### src/rtl/cfg_i2c_sequencer.sv
// Configuration sequencer: streams a ROM image to a single I2C device as write
// transactions through a byte-level I2C master, with settle pause and NACK retry.
module cfg_i2c_sequencer #(
    parameter int         MEM_WIDTH    = 24,
    parameter int         DATA_WIDTH   = 8,
    parameter int         WORD_NUMBER  = 326,
    parameter logic [6:0] SLAVE_ADDR   = 7'b111_0100,
    parameter int         PAUSE_AFTER  = 3,
    parameter int         PAUSE_CYCLES = 37_500_000,
    parameter int         MAX_RETRY    = 3,
    localparam int        AW           = (WORD_NUMBER > 1) ? $clog2(WORD_NUMBER) : 1
) (
    input  logic                  clk_i,
    input  logic                  rst_i,
    input  logic                  start_i,
    output logic [AW-1:0]         rom_addr_o,
    input  logic [MEM_WIDTH-1:0]  rom_data_i,
    output logic                  tx_valid_o,
    input  logic                  tx_ready_i,
    output logic [DATA_WIDTH-1:0] tx_data_o,
    output logic                  tx_first_o,
    output logic                  tx_last_o,
    input  logic                  xfer_done_i,
    input  logic                  nack_i,
    output logic                  busy_o,
    output logic                  done_o,
    output logic                  error_o,
    output logic [AW:0]           word_cnt_o
);

    localparam int BYTES      = MEM_WIDTH / DATA_WIDTH;
    localparam int BC_W       = $clog2(BYTES + 1);
    localparam int PC_W       = (PAUSE_CYCLES > 1) ? $clog2(PAUSE_CYCLES + 1) : 1;
    localparam int RT_W       = (MAX_RETRY > 0) ? $clog2(MAX_RETRY + 1) : 1;
    localparam int PAUSE_LAST = (PAUSE_CYCLES > 0) ? PAUSE_CYCLES - 1 : 0;

    // A disabled pause maps to a word count of 0, which a completed word never reaches.
    localparam bit          PAUSE_EN = (PAUSE_AFTER > 0) && (PAUSE_AFTER < WORD_NUMBER);
    localparam logic [AW:0] PAUSE_AT = PAUSE_EN ? (AW+1)'(PAUSE_AFTER) : '0;
    localparam logic [AW:0] LAST_IDX = (AW+1)'(WORD_NUMBER);

    localparam logic [2:0] S_IDLE  = 3'd0;
    localparam logic [2:0] S_FETCH = 3'd1;
    localparam logic [2:0] S_LOAD  = 3'd2;
    localparam logic [2:0] S_SEND  = 3'd3;
    localparam logic [2:0] S_WAIT  = 3'd4;
    localparam logic [2:0] S_PAUSE = 3'd5;
    localparam logic [2:0] S_DONE  = 3'd6;
    localparam logic [2:0] S_ERROR = 3'd7;

    logic [2:0]            r_state;
    logic [AW:0]           r_idx;
    logic [AW:0]           r_word_cnt;
    logic [RT_W-1:0]       r_retry;
    logic [BC_W-1:0]       r_byte_cnt;
    logic [PC_W-1:0]       r_pause_cnt;
    logic [MEM_WIDTH-1:0]  r_shift;
    logic                  r_tx_valid;
    logic [DATA_WIDTH-1:0] r_tx_data;
    logic                  r_tx_first;
    logic                  r_tx_last;

    logic [AW:0]           w_word_cnt_nxt;
    logic [AW:0]           w_idx_nxt;

    assign w_word_cnt_nxt = r_word_cnt + (AW+1)'(1);
    assign w_idx_nxt      = (r_idx == LAST_IDX) ? r_idx : r_idx + (AW+1)'(1);

    always_ff @(posedge clk_i) begin
        if (rst_i) begin
            r_state     <= S_IDLE;
            r_idx       <= '0;
            r_word_cnt  <= '0;
            r_retry     <= '0;
            r_byte_cnt  <= '0;
            r_pause_cnt <= '0;
            r_shift     <= '0;
            r_tx_valid  <= 1'b0;
            r_tx_data   <= '0;
            r_tx_first  <= 1'b0;
            r_tx_last   <= 1'b0;
        end else begin
            case (r_state)
                S_IDLE, S_DONE, S_ERROR: begin
                    if (start_i) begin
                        r_state    <= S_FETCH;
                        r_idx      <= '0;
                        r_word_cnt <= '0;
                        r_retry    <= '0;
                    end
                end
                S_FETCH: r_state <= S_LOAD;
                S_LOAD: begin
                    r_shift    <= rom_data_i;
                    r_byte_cnt <= '0;
                    r_tx_valid <= 1'b1;
                    r_tx_data  <= DATA_WIDTH'({SLAVE_ADDR, 1'b0});
                    r_tx_first <= 1'b1;
                    r_tx_last  <= 1'b0;
                    r_state    <= S_SEND;
                end
                S_SEND: begin
                    if (tx_ready_i) begin
                        if (r_byte_cnt == BC_W'(BYTES)) begin
                            r_tx_valid <= 1'b0;
                            r_tx_first <= 1'b0;
                            r_tx_last  <= 1'b0;
                            r_state    <= S_WAIT;
                        end else begin
                            r_tx_data  <= r_shift[MEM_WIDTH-1 -: DATA_WIDTH];
                            r_shift    <= r_shift << DATA_WIDTH;
                            r_tx_first <= 1'b0;
                            r_tx_last  <= (r_byte_cnt == BC_W'(BYTES - 1));
                            r_byte_cnt <= r_byte_cnt + BC_W'(1);
                        end
                    end
                end
                S_WAIT: begin
                    if (xfer_done_i) begin
                        if (!nack_i) begin
                            r_word_cnt <= w_word_cnt_nxt;
                            r_idx      <= w_idx_nxt;
                            r_retry    <= '0;
                            if (w_word_cnt_nxt == PAUSE_AT) begin
                                r_pause_cnt <= '0;
                                r_state     <= S_PAUSE;
                            end else if (w_idx_nxt == LAST_IDX) begin
                                r_state <= S_DONE;
                            end else begin
                                r_state <= S_FETCH;
                            end
                        end else if (r_retry < RT_W'(MAX_RETRY)) begin
                            // Word register was consumed by shifting; reload it from the held ROM output.
                            r_retry <= r_retry + RT_W'(1);
                            r_state <= S_LOAD;
                        end else begin
                            r_state <= S_ERROR;
                        end
                    end
                end
                S_PAUSE: begin
                    if (r_pause_cnt == PC_W'(PAUSE_LAST)) begin
                        r_state <= (r_idx == LAST_IDX) ? S_DONE : S_FETCH;
                    end else begin
                        r_pause_cnt <= r_pause_cnt + PC_W'(1);
                    end
                end
                default: r_state <= S_IDLE;
            endcase
        end
    end

    // ROM address follows idx directly so the ROM's one-cycle latency lands in LOAD.
    assign rom_addr_o = r_idx[AW-1:0];
    assign tx_valid_o = r_tx_valid;
    assign tx_data_o  = r_tx_data;
    assign tx_first_o = r_tx_first;
    assign tx_last_o  = r_tx_last;
    assign busy_o     = !((r_state == S_IDLE) || (r_state == S_DONE) || (r_state == S_ERROR));
    assign done_o     = (r_state == S_DONE);
    assign error_o    = (r_state == S_ERROR);
    assign word_cnt_o = r_word_cnt;

endmodule

### config.mk
export PLATFORM = asap7
export DESIGN_NAME = cfg_i2c_sequencer
export DESIGN_NICKNAME = d
export VERILOG_FILES = /design/src/rtl/cfg_i2c_sequencer.sv
export SDC_FILE = /design/constraint.sdc
export NUM_CORES = 1
export LEC_CHECK = 0
export ABC_CLOCK_PERIOD_IN_PS = 265
export BUFFER_PORTS_ARGS = -buffer_cell BUFx2_ASAP7_75t_R
export CORE_MARGIN = 0.75
export CORE_UTILIZATION = 55
export CORNER = BC
export CTS_CLUSTER_DIAMETER = 15
export DETAILED_ROUTE_END_ITERATION = 7
export PLACE_DENSITY = 0.78
export SLEW_MARGIN = 5
export SYNTH_ARGS = -nofsm -noshare
export SYNTH_HDL_FRONTEND = slang
export SYNTH_SLANG_ARGS = --single-unit
### constraint.sdc
# times in ps, capacitances in fF
create_clock -name clk_i -period 265 [get_ports clk_i]
set_input_delay 13.25 -clock clk_i [delete_from_list [all_inputs] [get_ports clk_i]]
set_output_delay 13.25 -clock clk_i [all_outputs]
set_load 1 [all_outputs]
=== After elaboration in Yosys (flattened, before gate mapping) ===
Cells that the tools add are included.

* Add/sub/neg operators: 5
* Multiply operators: 0
* Div/mod/pow operators: 0
* $lt $le $gt $ge: 1
* Equality and inequality tests: 23
* Shift operators: 0
* Muxes and demuxes: 46
* Bitwise operators: 0
* Reduce and logical (&&, ||, !) cells: 15

{| class="wikitable"
|+ Operators by type and width
! cell !! count
|-
| two-way mux 26 bit || 4
|-
| two-way mux 10 bit || 6
|-
| case mux 26 bit (2 select lines) || 1
|-
| two-way mux 24 bit || 2
|-
| case mux 24 bit (2 select lines) || 1
|-
| case mux 10 bit (2 select lines) || 2
|-
| two-way mux 3 bit || 10
|-
| adder 26 x 1 -> 26 bit, second input constant || 1
|-
| equality test 26 bit, second input constant || 1
|-
| adder 10 x 1 -> 10 bit, second input constant || 2
|-
| equality test 10 x 9 -> 1 bit, second input constant || 2
|-
| inequality test 2 bit, second input constant || 9
|-
| case mux 3 bit (6 select lines) || 1
|-
| two-way mux 8 bit || 2
|-
| case mux 8 bit (2 select lines) || 1
|-
| equality test 3 bit, second input constant || 4
|-
| two-way mux 2 bit || 6
|-
| equality test 10 x 2 -> 1 bit, second input constant || 1
|-
| AND reduction 5 bit || 2
|-
| case mux 2 bit (2 select lines) || 2
|-
| AND reduction 4 bit || 2
|-
| equality test 3 x 2 -> 1 bit, second input constant || 2
|-
| case mux 1 bit (2 select lines) || 3
|-
| AND reduction 3 bit || 2
|-
| other kinds (12) || 21
|}

* Register bits after elaboration: 88
* Latch bits: 0
* Memory bits (writable): 0
* ROM bits: 0
* Input bits: 30
* Output and inout port bits: 33
* Logic and storage cells: 101
* Memories: 0

=== Longest topological paths before layout ===
Gate-level depths: netlist (run 1).

* Depth in word-level cells: 8
* Depth in mapped cells: 9
* Gate-level depth less buffers: 6

=== Least setup slack after synthesis (run 1) ===
Ideal clock, no wire load.

* Path type: reg-to-reg
* From: register r_pause_cnt[0]
* To: register r_pause_cnt[21]
* Library setup time: 15.2 ps
* Arrival time: 229.4 ps
* Required time: 249.8 ps
* Path slack: 20.4 ps
* Stages on the path, launching flop included: 9
* Buffers on the path: 2
* Clock period less this slack: 244.6 ps
* Path through: DFFHQNx1 > OR5x1 > BUFx6f > OR3x1 > BUFx6f > OR4x1 > OR3x1 > OAI21x1 > AND3x2

* Longest elaborated chain between the ends: 3
* Elaborated cells between the ends (all ways): 6
* Those cells by class: 1 x add/sub; 2 x eq/ne; 2 x mux; 1 x reduce/logical

{| class="wikitable"
|+ RTL lines
! item !! RTL line !! RTL
|-
| start, declared || 56 || <nowiki>logic [PC_W-1:0] r_pause_cnt;</nowiki>
|-
| start signal, assigned || 145 || <nowiki>r_pause_cnt <= r_pause_cnt + PC_W'(1);</nowiki>
|-
| adder 26 x 1 -> 26 bit or equality test 26 bit (tied branches) || 145, 142 ||
|-
| two-way mux 26 bit or inequality test 2 bit (tied branches) || - ||
|-
| case mux 26 bit (2 select lines) or AND reduction 5 bit (tied branches) || - ||
|}

Several ways; a longest one is shown, not always the timed one. The select of a mux whose other input is x is not followed.
A chain may end at the register's enable or synchronous reset.

=== Worst setup path after layout (run 1) ===
* From: register r_pause_cnt[6]
* To: register r_pause_cnt[21]

Same word-level chain as after synthesis.

==> results of run 1 <==
-- sequential cells by signal, indices dropped and copies added, names as in the netlist --
| signal | flops |
|---|---|
| r_idx | 10 |
| tx_last_o | 1 |
| r_shift | 24 |
| tx_valid_o | 1 |
| r_state | 3 |
| r_pause_cnt | 26 |
| tx_first_o | 1 |
| r_byte_cnt | 2 |
| word_cnt_o | 10 |
| tx_data_o | 8 |
| r_retry | 2 |
-- area by class of cell --
class	count	area share (%)
inverter	62	3.48
tap	82	3.07
clock buffer	12	1.72
clock inverter	4	0.412
timing repair buffer	116	11.5
sequential	88	32.9
multi-input combinational	339	46.9
-- worst reg2reg max path, stage delays in order, from the launching register on --
cell and delay [ps]:
DFFHQNx1_ASAP7_75t_R 51, OR4x2_ASAP7_75t_R 39, OR3x1_ASAP7_75t_R 39, OR4x1_ASAP7_75t_R 42
OR3x1_ASAP7_75t_R 31, OAI21x1_ASAP7_75t_R 11, AND3x2_ASAP7_75t_R 20
-- logic make-up (layout without fill, tap and decap cells) --
group,count (synthesis),in the layout
AND/OR/NAND/NOR,165,165
XOR/XNOR,2,2
AO/OA/AOI/OAI,172,172
buffers and inverters,105,194
flip-flops,88,88
-- power breakdown --
| group | leakage, nW | internal [mW] | switching [mW] | total [mW] |
|---|---|---|---|---|
| combinational | 32.2 | 0.260 | 0.308 | 0.568 |
| clock | 1.27 | 0.129 | 0.174 | 0.304 |
| sequential | 14.4 | 0.641 | 0.0625 | 0.704 |
| total | 47.9 | 1.03 | 0.545 | 1.58 |
-- worst max path at each step --
stage	depth (start not counted)	slack, ps	start	to
3_5_place_dp	7	21	word_cnt_o[4]	r_pause_cnt[21]
5_1_grt	7	15	r_state[0]	r_idx[8]
3_3_place_gp	7	23	r_pause_cnt[22]	r_pause_cnt[17]
6_report	6	23	r_pause_cnt[6]	r_pause_cnt[21]
2_1_floorplan	8	20	r_pause_cnt[0]	r_pause_cnt[21]
4_1_cts	7	24	r_pause_cnt[22]	r_pause_cnt[17]
-- cell usage in the layout, fill, tap and decap left out, drive strengths merged --
| master | count |
|---|---|
| XNOR2 | 1 |
| OR5 | 6 |
| AO211 | 1 |
| OAI21 | 37 |
| AO22 | 1 |
| NOR2 | 20 |
| AO32 | 10 |
| NAND3 | 1 |
| AND4 | 5 |
| BUF | 128 |
| XOR2 | 1 |
| OA211 | 34 |
| AO21 | 26 |
| AOI22 | 1 |
| OAI22 | 5 |
| INV | 66 |
| AO31 | 1 |
| OR3 | 31 |
| NOR3 | 1 |
| AND2 | 20 |
| AOI211 | 19 |
| AO221 | 4 |
| NAND2 | 27 |
| AOI21 | 8 |
| AND3 | 17 |
| AOI221 | 3 |
| OR4 | 15 |
| AND5 | 4 |
| OA21 | 22 |
| DFFHQN | 88 |
| OR2 | 18 |
-- per-layer routing --
metal | vias up | global-route usage (%) | wire length (um)
M5 | 0 | 3.56 | 39
M1 | 2050 | - | -
M3 | 239 | 20.9 | 659
M6 | 0 | 0 | 0
M4 | 44 | 2.54 | 102
M2 | 2603 | 22.4 | 494
M7 | - | 0 | 0
-- per-stage QoR --
stage	cells	hold slack (ps)	util, %	total power, mW	setup WS, ps
after floorplan	532	16.9	-	1.20	20.4
after global placement	658	38.6	60.2	1.27	22.9
after detailed placement	658	38.8	60.2	1.28	20.9
after CTS	702	0.681	63.2	1.58	24.3
after global routing	703	0.493	63.3	1.63	14.7
final	703	2.75	63.3	1.58	23.1
==> summary.txt, run 1 <==
Floorplan
  – Overall die width: 12.7 um
  – Number of primary I/O pins: 63
  – Number of core rows: 41
  – DIE AREA: 160 um2
  – Starting density of the core: 55.6%
  – Vertical die dimension: 12.7 um
  – Core area: 123 um2

Worst hold path
  – Hold worst-path end: r_shift[6]
  – Path type of the worst min-delay path: input port to register
  – Worst Hold Launch: rom_data_i[6]
  – Worst Hold Depth: 4

Yosys
  – Parity-gate share of the synthesized area counting xor and xnor cells: 0.469%
  – Simple-Gate Fraction of Synth Area: 22.5%
  – Yosys warns: 1
  – Gate Count Post-Synth: 532
  – Distinct cell type count of the synthesized netlist: 39
  – Commonest cells in the synthesized netlist: DFFHQNx1_ASAP7_75t_R, INVx1_ASAP7_75t_R, OAI21x1_ASAP7_75t_R
  – Share of the synthesized area in the top cell type: 37.5%
  – Post-synth top flop: DFFHQNx1_ASAP7_75t_R
  – Adder and majority gate portion of the synthesized area: 0%
  – Cell with the most instances after synthesis: DFFHQNx1_ASAP7_75t_R
  – Main combinational cell family by area after synthesis: compound AO/OA/AOI/OAI gates
  – Share of synthesized registers carrying an async set or reset: 0%
  – Netlist Area Pre-Place: 68.4 um2
  – Largest area contributor in the netlist: DFFHQNx1_ASAP7_75t_R
  – Most area-consuming cells after synthesis: DFFHQNx1_ASAP7_75t_R, OAI21x1_ASAP7_75t_R, OA211x2_ASAP7_75t_R
  – Fraction of the mapped netlist area in compound gates: 30.5%
  – Post-synthesis sequential area ratio: 37.5%
  – Mapped Avg Cell Area: 0.129 um2
  – Nets in the synthesized netlist: 562
  – Yosys reg bits: 88

Timing
  – Sum of negative setup slack: 0 ps
  – Final hold viol count: 0
  – Setup Viol. Count Final: 0
  – Number of max-slew violations in the final report: 0
  – Final worst-path cycle share: 91.3%
  – Headroom to the max-slew limit: 66.2%
  – RSZ-0062 raised after global routing: no
  – Clock skew: 3.85 ps
  – Achievable clock frequency: 4130 MHz
  – Transition time at the pin with the least slew margin: 108 ps
  – Minimum clock period after layout: 242 ps

Final layout
  – Area of the multi-input gates: 36.6 um2
  – Sequential standard cell area: 25.7 um2
  – Cell area after layout: 77.9 um2
  – Fill cells: 623
  – Layout net count: 646
  – Share of layout cells above drive strength 1: 38.0%
  – Area growth from synthesis to layout: 13.9%
  – Number of antenna cells inserted: 0

Drt
  – Total wire length after detailed routing: 1300 um
  – Total number of vias: 4936
  – Avg Vias per Cell: 7.02
  – Avg WL per Cell: 1.84 um
  – Number of routed nets with antenna violations: 0
  – Number of violations reported at the end of detailed-routing iteration 0: 149
  – Number of iterations in the first detailed-routing pass: 4
  – Number of remaining DRC errors: 0

Global routing
  – First-pass GRT wire length: 2160 um
  – Largest net degree at the start of global routing: 33
  – Leftover overflow at the end of global routing: 0
  – Via count of the first global-routing pass: 4802
  – Global-route usage over all layers: 10.1%

Worst setup path
  – Delay contributed by the slowest stage of the critical path: 51 ps
  – Critical Path, Cell by Cell: OR4x2, OR3x1, OR4x1, OR3x1, OAI21x1, AND3x2
  – Element type at the critical path end: register
  – Worst-path fanout max: 9
  – End of the worst register-to-register path: r_pause_cnt[21]
  – Worst flop-to-flop path startpoint: r_pause_cnt[6]
  – Crit path arrival time: 283 ps
  – Most used cell along the critical path: OR3x1_ASAP7_75t_R
  – CP Buf/Inv Count: 0
  – Startpoint-to-endpoint class of the critical path: register to register
  – Startpoint types: register
  – Register-to-Register Setup Slack: 23 ps
  – Cell type group with the largest total delay on the critical path: simple AND/OR/NAND/NOR gates
  – CP max stage cell: DFFHQNx1_ASAP7_75t_R
  – Cell depth of the worst flop-to-flop path: 6
  – Data required time of the critical path: 306 ps

Placement
  – Placed wire-length estimate: 940 um
  – Post-place instance area: 74.2 um2
  – Port Buf Inserts: 62
  – Final weighted congestion in routability-driven placement: 0.567

Run status
  – Run status: completed

Clocking
  – Number of buffers created by CTS: 9
  – CTS sink count: 88
  – Root buffer cell: BUFx4_ASAP7_75t_R
  – Worst-path clk slew: 21 ps
  – TritonCTS clock tree: done
  – Clock latency on the worst-skew pair: 49 ps
  – H-tree levels: 3
  – Bufs on Longest Clock Path: 2
  – Post-CTS setup-driven buffer insertion count: 0
  – Number of buffers added to fix hold violations after cts: 28
  – Number of gates resized after cts: 0

Pwr
  – Worst IR drop on VDD: 11.6 mV
  – Total power divided by cell area: 20200 nW/um2
  – Leak pwr: 47.9 nW

Flow run
  – Total of max-cap violations: 0
Power figures use the tool's default switching activity.
==> run 2: changes to the inputs <==
Settings changed: ABC_AREA set to 1, CELL_PAD_IN_SITES_DETAIL_PLACEMENT set to 2, CELL_PAD_IN_SITES_GLOBAL_PLACEMENT set to 2, CORE_UTILIZATION 55 to 39, PLACE_DENSITY 0.78 to 0.83.
==> summary.txt, run 2 <==
Global routing
  – Leftover overflow at the end of global routing: 0 (unchanged)
  – Global-route usage over all layers: 8.76% (-1.4 points)
  – Via count of the first global-routing pass: 5744 (+20%)
  – First-pass GRT wire length: 2770 um (+28%)
  – Largest net degree at the start of global routing: 46 (+39%)

Worst setup path
  – Element type at the critical path end: register
  – Cell type group with the largest total delay on the critical path: simple AND/OR/NAND/NOR gates
  – Startpoint-to-endpoint class of the critical path: register to register
  – Startpoint types: register
  – CP max stage cell: DFFHQNx1_ASAP7_75t_R
  – Data required time of the critical path: 314 ps (+8 ps)
  – Crit path arrival time: 304 ps (+21 ps)
  – Worst-path fanout max: 11 (+2)
  – Critical Path, Cell by Cell: NAND2x2, NOR2x2, NAND2x1, OA21x2, OAI21x1, NOR2x2, NOR2x1, AND2x2, AO21x2
  – CP Buf/Inv Count: 0 (unchanged)
  – Most used cell along the critical path: NOR2x2_ASAP7_75t_R
  – Delay contributed by the slowest stage of the critical path: 60 ps (+9 ps)
  – Register-to-Register Setup Slack: 10 ps (-13 ps)

Drt
  – Number of routed nets with antenna violations: 0 (unchanged)
  – Total number of vias: 5496 (+11%)
  – Avg WL per Cell: 2.12 um (+15%)
  – Number of iterations in the first detailed-routing pass: 5 (+1)
  – Number of violations reported at the end of detailed-routing iteration 0: 83 (-44%)
  – Avg Vias per Cell: 6.73 (-4.2%)
  – Number of remaining DRC errors: 0 (unchanged)
  – Total wire length after detailed routing: 1730 um (+34%)

Clocking
  – Worst-path clk slew: 25 ps (+5 ps)
  – Clock latency on the worst-skew pair: 51 ps (+2 ps)
  – H-tree levels: 3 (unchanged)
  – TritonCTS clock tree: done
  – Bufs on Longest Clock Path: 2 (unchanged)
  – Number of buffers created by CTS: 9 (unchanged)
  – CTS sink count: 88 (unchanged)
  – Root buffer cell: BUFx4_ASAP7_75t_R

Yosys
  – Gate Count Post-Synth: 619 (+16%)
  – Mapped Avg Cell Area: 0.126 um2 (-2.4%)
  – Netlist Area Pre-Place: 77.7 um2 (+14%)
  – Most area-consuming cells after synthesis: DFFHQNx1_ASAP7_75t_R, AOI21x1_ASAP7_75t_R, OAI21x1_ASAP7_75t_R
  – Share of synthesized registers carrying an async set or reset: 0% (unchanged)
  – Post-synthesis sequential area ratio: 33.0% (-4.5 points)
  – Cell with the most instances after synthesis: INVx1_ASAP7_75t_R
  – Yosys warns: 1 (unchanged)
  – Nets in the synthesized netlist: 649 (+15%)
  – Share of the synthesized area in the top cell type: 33.0% (-4.5 points)
  – Largest area contributor in the netlist: DFFHQNx1_ASAP7_75t_R
  – Distinct cell type count of the synthesized netlist: 41 (+5.1%)
  – Yosys reg bits: 88 (unchanged)
  – Post-synth top flop: DFFHQNx1_ASAP7_75t_R
  – Commonest cells in the synthesized netlist: INVx1_ASAP7_75t_R, DFFHQNx1_ASAP7_75t_R, AOI21x1_ASAP7_75t_R

Timing
  – Setup Viol. Count Final: 0 (unchanged)
  – Final worst-path cycle share: 96.2% (+4.9 points)
  – Transition time at the pin with the least slew margin: 161 ps (+52.5 ps)
  – Headroom to the max-slew limit: 49.8% (-16 points)
  – RSZ-0062 raised after global routing: no
  – Achievable clock frequency: 3920 MHz (-5.1%)
  – Final hold viol count: 0 (unchanged)
  – Clock skew: 4.86 ps (+1.00 ps)
  – Sum of negative setup slack: 0 ps (unchanged)
  – Number of max-slew violations in the final report: 0 (unchanged)
  – Minimum clock period after layout: 255 ps (+13.0 ps)

Placement
  – Post-place instance area: 82.2 um2 (+11%)
  – Port Buf Inserts: 62 (unchanged)
  – Placed wire-length estimate: 1210 um (+29%)
  – Cells after DPL: 759 (+15%)
  – Final weighted congestion in routability-driven placement: 0.544 (-4.0%)

Floorplan
  – Vertical die dimension: 15.6 um (+23%)
  – Number of primary I/O pins: 63 (unchanged)
  – DIE AREA: 244 um2 (+52%)
  – Overall die width: 15.6 um (+23%)
  – Starting density of the core: 39.3% (-16 points)
  – Number of core rows: 52 (+27%)
  – Core area: 198 um2 (+61%)

Final layout
  – Cell area after layout: 87.8 um2 (+13%)
  – Max reg flops: 26 (unchanged)
  – Most common cell after layout, fill and taps aside: BUFx2_ASAP7_75t_R
  – Share of layout cells above drive strength 1: 32.1% (-5.9 points)
  – Number of antenna cells inserted: 0 (unchanged)
  – Top library cells by usage in the layout, fill and taps aside: BUFx2_ASAP7_75t_R, INVx1_ASAP7_75t_R, DFFHQNx1_ASAP7_75t_R
  – Utilization of the core after routing: 44.4% (-19 points)
  – Fill cells: 1275 (+100%)
  – Layout net count: 738 (+14%)
  – Registers with the most flip-flops: r_pause_cnt (26), r_shift (24)
  – Register containing the most flip-flops in the final layout: r_pause_cnt
  – Final Non-Filler Cells: 817 (+16%)
  – Area growth from synthesis to layout: 13.0%

Worst hold path
  – Path type of the worst min-delay path: input port to register

Flow run
  – Total of max-cap violations: 0 (unchanged)

Run status
  – Run status: completed

Pwr
  – Total power divided by cell area: 19700 nW/um2 (-2.6%)
  – Worst IR drop on VDD: 5.32 mV (-54%)
  – Leak pwr: 52.4 nW (+9.4%)
run 2: power breakdown:
group	leakage, nW	internal [mW]	switching, mW
logic	35.9	0.239	0.406
clock network	1.97	0.205	0.192
registers	14.5	0.626	0.0621
run 2: worst register-to-register path, delay by kind of cell, from the launching register on:
family,cells,stage delay [ps]
DFF,1,60
AOI/OAI and AO/OA,3,58
and+or+nand+nor,6,136
run 2: cell families (layout without fill, tap and decap cells):
logic type,Yosys count,count (layout),synth area share (%)
AO/OA/AOI/OAI,190,190,27.7
XOR/XNOR,19,19,3.96
buffers and inverters,133,227,11.0
flip-flops,88,88,33.0
AND/OR/NAND/NOR,189,189,24.3
run 2: repair_timing:
| action | 4_1_cts | 5_1_grt |
|---|---|---|
| setup buffers | 0 | 0 |
| endpoints found under the setup margin | 0 | 2 |
| gates resized for setup | 0 | 1 |
| endpoints found under the hold margin | 31 | 7 |
| hold buffers | 35 | 7 |
run 2: metal layers:
layer / global-route usage (%) / wire, um
M7: 0 / 0
M6: 0 / 0
M5: 2.51 / 52
M4: 1.76 / 54
M3: 19.8 / 944
M2: 18.0 / 683
run 2: final timing paths:
| check | from | endpoint | cells past startpoint |
|---|---|---|---|
| worst max-delay path | r_state[1] | r_idx[8] | 9 |
| worst max register to register | r_state[1] | r_idx[8] | 9 |
| worst min-delay path | rom_data_i[4] | r_shift[4] | 4 |
| worst min register to register | r_shift[23] | tx_data_o[7] | 1 |
run 2: layout make-up:
class,instances,area (um2),area share [%]
sequential,88,25.7,29.2
multi-input combinational,398,43.5,49.5
tap,104,3.03,3.45
inverter,94,4.26,4.85
clock buffer,13,1.98,2.26
timing repair buffer,117,8.84,10.1
clock inverter,3,0.525,0.598
run 2: per-stage QoR:
stage	power, mW	hold WS [ps]	setup WS, ps
after floorplan	1.30	29.2	34.6
after global placement	1.32	34.6	18.9
after detailed placement	1.33	33.9	10.9
after CTS	1.73	0.117	12.4
after global routing	1.78	-0.185	0.126
final	1.73	1.99	10.2
==> run 3: changes to the inputs <==
Settings changed: ABC_CLOCK_PERIOD_IN_PS 265 to 240.
Clock period 265 ps to 240 ps, I/O delays scaled along.
==> summary.txt, run 3 (synthesized netlist as in run 2, its figures left out) <==
Worst setup path
  – Worst-path fanout max: 7 (-4)
  – Most used cell along the critical path: AOI21x1_ASAP7_75t_R
  – Delay contributed by the slowest stage of the critical path: 49 ps (-11 ps)
  – CP Buf/Inv Count: 2 (+2)
  – Cell type group with the largest total delay on the critical path: compound AO/OA/AOI/OAI gates
  – Startpoint-to-endpoint class of the critical path: register to register
  – Startpoint types: register
  – Element type at the critical path end: register
  – CP max stage cell: DFFHQNx1_ASAP7_75t_R
  – Data required time of the critical path: 277 ps (-36 ps)
  – Crit path arrival time: 274 ps (-29 ps)
  – Critical Path, Cell by Cell: NOR2x2, NAND2x2, NOR2x2, BUFx6f, AOI21x1, OAI21x1, NOR3x1, AOI21x1, BUFx6f, OAI21x1, AOI21x1

Drt
  – Number of routed nets with antenna violations: 0 (unchanged)
  – Number of iterations in the first detailed-routing pass: 4 (-1)
  – Number of violations reported at the end of detailed-routing iteration 0: 115 (+39%)
  – Number of remaining DRC errors: 0 (unchanged)
  – Routed length on M2: 722 um (+5.7%)
  – Total number of vias: 5663 (+3.0%)
  – Detailed-routed wire length on M4: 69 um (+28%)
  – Avg WL per Cell: 2.16 um (+1.9%)
  – Avg Vias per Cell: 6.68 (-0.73%)
  – Total wire length after detailed routing: 1830 um (+5.8%)
  – Total M3 wirelength after detailed routing: 986 um (+4.4%)

Floorplan
  – Vertical die dimension: 15.6 um (unchanged)
  – Overall die width: 15.6 um (unchanged)
  – Number of primary I/O pins: 63 (unchanged)
  – DIE AREA: 244 um2 (unchanged)
  – Core area: 198 um2 (unchanged)
  – Starting density of the core: 39.3% (unchanged)
  – Number of core rows: 52 (unchanged)

Timing
  – Final hold viol count: 0 (unchanged)
  – Achievable clock frequency: 4220 MHz (+7.7%)
  – Transition time at the pin with the least slew margin: 142 ps (-18.4 ps)
  – Setup Viol. Count Final: 0 (unchanged)
  – Final worst-path cycle share: 98.6% (+2.5 points)
  – RSZ-0062 raised after global routing: yes
  – Clock skew: 3.95 ps (-0.904 ps)
  – Minimum clock period after layout: 237 ps (-18.1 ps)
  – Number of max-slew violations in the final report: 0 (unchanged)
  – Headroom to the max-slew limit: 55.6% (+5.7 points)
  – Sum of negative setup slack: 0 ps (unchanged)
  – Worst hold margin: 3.81 ps (+1.82 ps)

Pwr
  – Overall power of the completed layout: 1.99 mW (+15%)
  – Worst IR drop on VDD: 7.07 mV (+33%)
  – Leak pwr: 55.9 nW (+6.8%)
  – Total power divided by cell area: 21900 nW/um2 (+11%)

Clocking
  – TritonCTS clock tree: done
  – Number of buffers created by CTS: 9 (unchanged)
  – H-tree levels: 3 (unchanged)
  – Clock latency on the worst-skew pair: 50 ps (about the same)
  – Worst-path clk slew: 22 ps (-3 ps)
  – CTS sink count: 88 (unchanged)
  – Root buffer cell: BUFx4_ASAP7_75t_R
  – Bufs on Longest Clock Path: 2 (unchanged)

Placement
  – Final weighted congestion in routability-driven placement: 0.541 (-0.51%)
  – Placed wire-length estimate: 1220 um (+1.1%)
  – Port Buf Inserts: 62 (unchanged)

Global routing
  – Largest net degree at the start of global routing: 46 (unchanged)
  – Global-route usage over all layers: 9.23% (+0.47 points)
  – Via count of the first global-routing pass: 5800 (+0.97%)
  – Leftover overflow at the end of global routing: 0 (unchanged)
  – First-pass GRT wire length: 2910 um (+4.8%)

Final layout
  – Area growth from synthesis to layout: 16.8%
  – Max reg flops: 26 (unchanged)
  – Share of layout cells above drive strength 1: 35.6% (+3.5 points)
  – Register containing the most flip-flops in the final layout: r_pause_cnt
  – Fill cells: 1271 (-0.31%)
  – Registers with the most flip-flops: r_pause_cnt (26), r_shift (24)
  – Top library cells by usage in the layout, fill and taps aside: BUFx2_ASAP7_75t_R, INVx1_ASAP7_75t_R, DFFHQNx1_ASAP7_75t_R
  – Number of antenna cells inserted: 0 (unchanged)
  – Layout net count: 769 (+4.2%)
  – Most common cell after layout, fill and taps aside: BUFx2_ASAP7_75t_R

Worst hold path
  – Path type of the worst min-delay path: input port to register

Flow run
  – Total of max-cap violations: 0 (unchanged)

Run status
  – Run status: completed
## run 3: cell types whose count changed in the layout (fill, tap and decap cells not counted), moves of 4 or more
cell,delta
DFFHQNx1_ASAP7_75t_R,-4
BUFx2_ASAP7_75t_R,+10
BUFx6f_ASAP7_75t_R,+5
BUFx3_ASAP7_75t_R,+16
DFFHQNx2_ASAP7_75t_R,+4
## run 3: path summary, 6_finish.rpt
| path | from | to | slack [ps] | cells past startpoint |
|---|---|---|---|---|
| min reg2reg | r_shift[23] | tx_data_o[7] | 37 | 1 |
| max | word_cnt_o[0] | r_pause_cnt[14] | 3 | 11 |
| min | rom_data_i[15] | r_shift[15] | 4 | 5 |
| max reg2reg | word_cnt_o[0] | r_pause_cnt[14] | 3 | 11 |
## run 3: layer usage
metal  share of wire (%)  global-route usage, %  vias to the layer above
M1                     -                      -                     2273
M2                    39                   19.5                     3159
M3                    54                   20.6                      169
M4                   3.8                   1.67                       62
M5                   3.1                   2.62                        0
M6                     0                      0                        0
M7                     0                      0                        -
## run 3: metrics by stage
step | cells | setup slack, ps | area (um2) | util (%)
floorplan | 619 | 9.57 | 77.7 | -
global placement | 769 | 7.84 | 83.2 | 42.0
detailed placement | 769 | 0.533 | 83.2 | 42.0
CTS | 837 | 0.796 | 89.5 | 45.2
global route | 848 | -4.44 | 90.8 | 45.9
finish | 848 | 3.30 | 90.8 | 45.9
## run 3: cell type report
type | instances | area, um2 | area share, %
Multi-Input combinational cell | 398 | 43.6 | 48.0
Sequential cell | 88 | 25.7 | 28.3
Timing Repair Buffer | 148 | 11.7 | 12.9
Inverter | 94 | 4.26 | 4.69
Tap cell | 104 | 3.03 | 3.34
Clock buffer | 13 | 1.98 | 2.18
Clock inverter | 3 | 0.525 | 0.578
## run 3: timing repair
action                                  in CTS  in global routing
hold endpoints to repair                    31                  0
hold buffers                                52                  0
setup buffers                                0                  9
resized for setup                            0                 14
endpoints found under the setup margin       0                 40
## run 3: power breakdown
part / switching, mW / internal (mW)
logic: 0.469 / 0.314
registers: 0.0693 / 0.693
clock network: 0.217 / 0.226
## run 3: worst register-to-register path, stage delays in order (launching register included)
cell and delay [ps]:
DFFHQNx1_ASAP7_75t_R 49, NOR2x2_ASAP7_75t_R 18, NAND2x2_ASAP7_75t_R 13, NOR2x2_ASAP7_75t_R 13
BUFx6f_ASAP7_75t_R 15, AOI21x1_ASAP7_75t_R 11, OAI21x1_ASAP7_75t_R 15, NOR3x1_ASAP7_75t_R 18
AOI21x1_ASAP7_75t_R 28, BUFx6f_ASAP7_75t_R 24, OAI21x1_ASAP7_75t_R 12, AOI21x1_ASAP7_75t_R 10
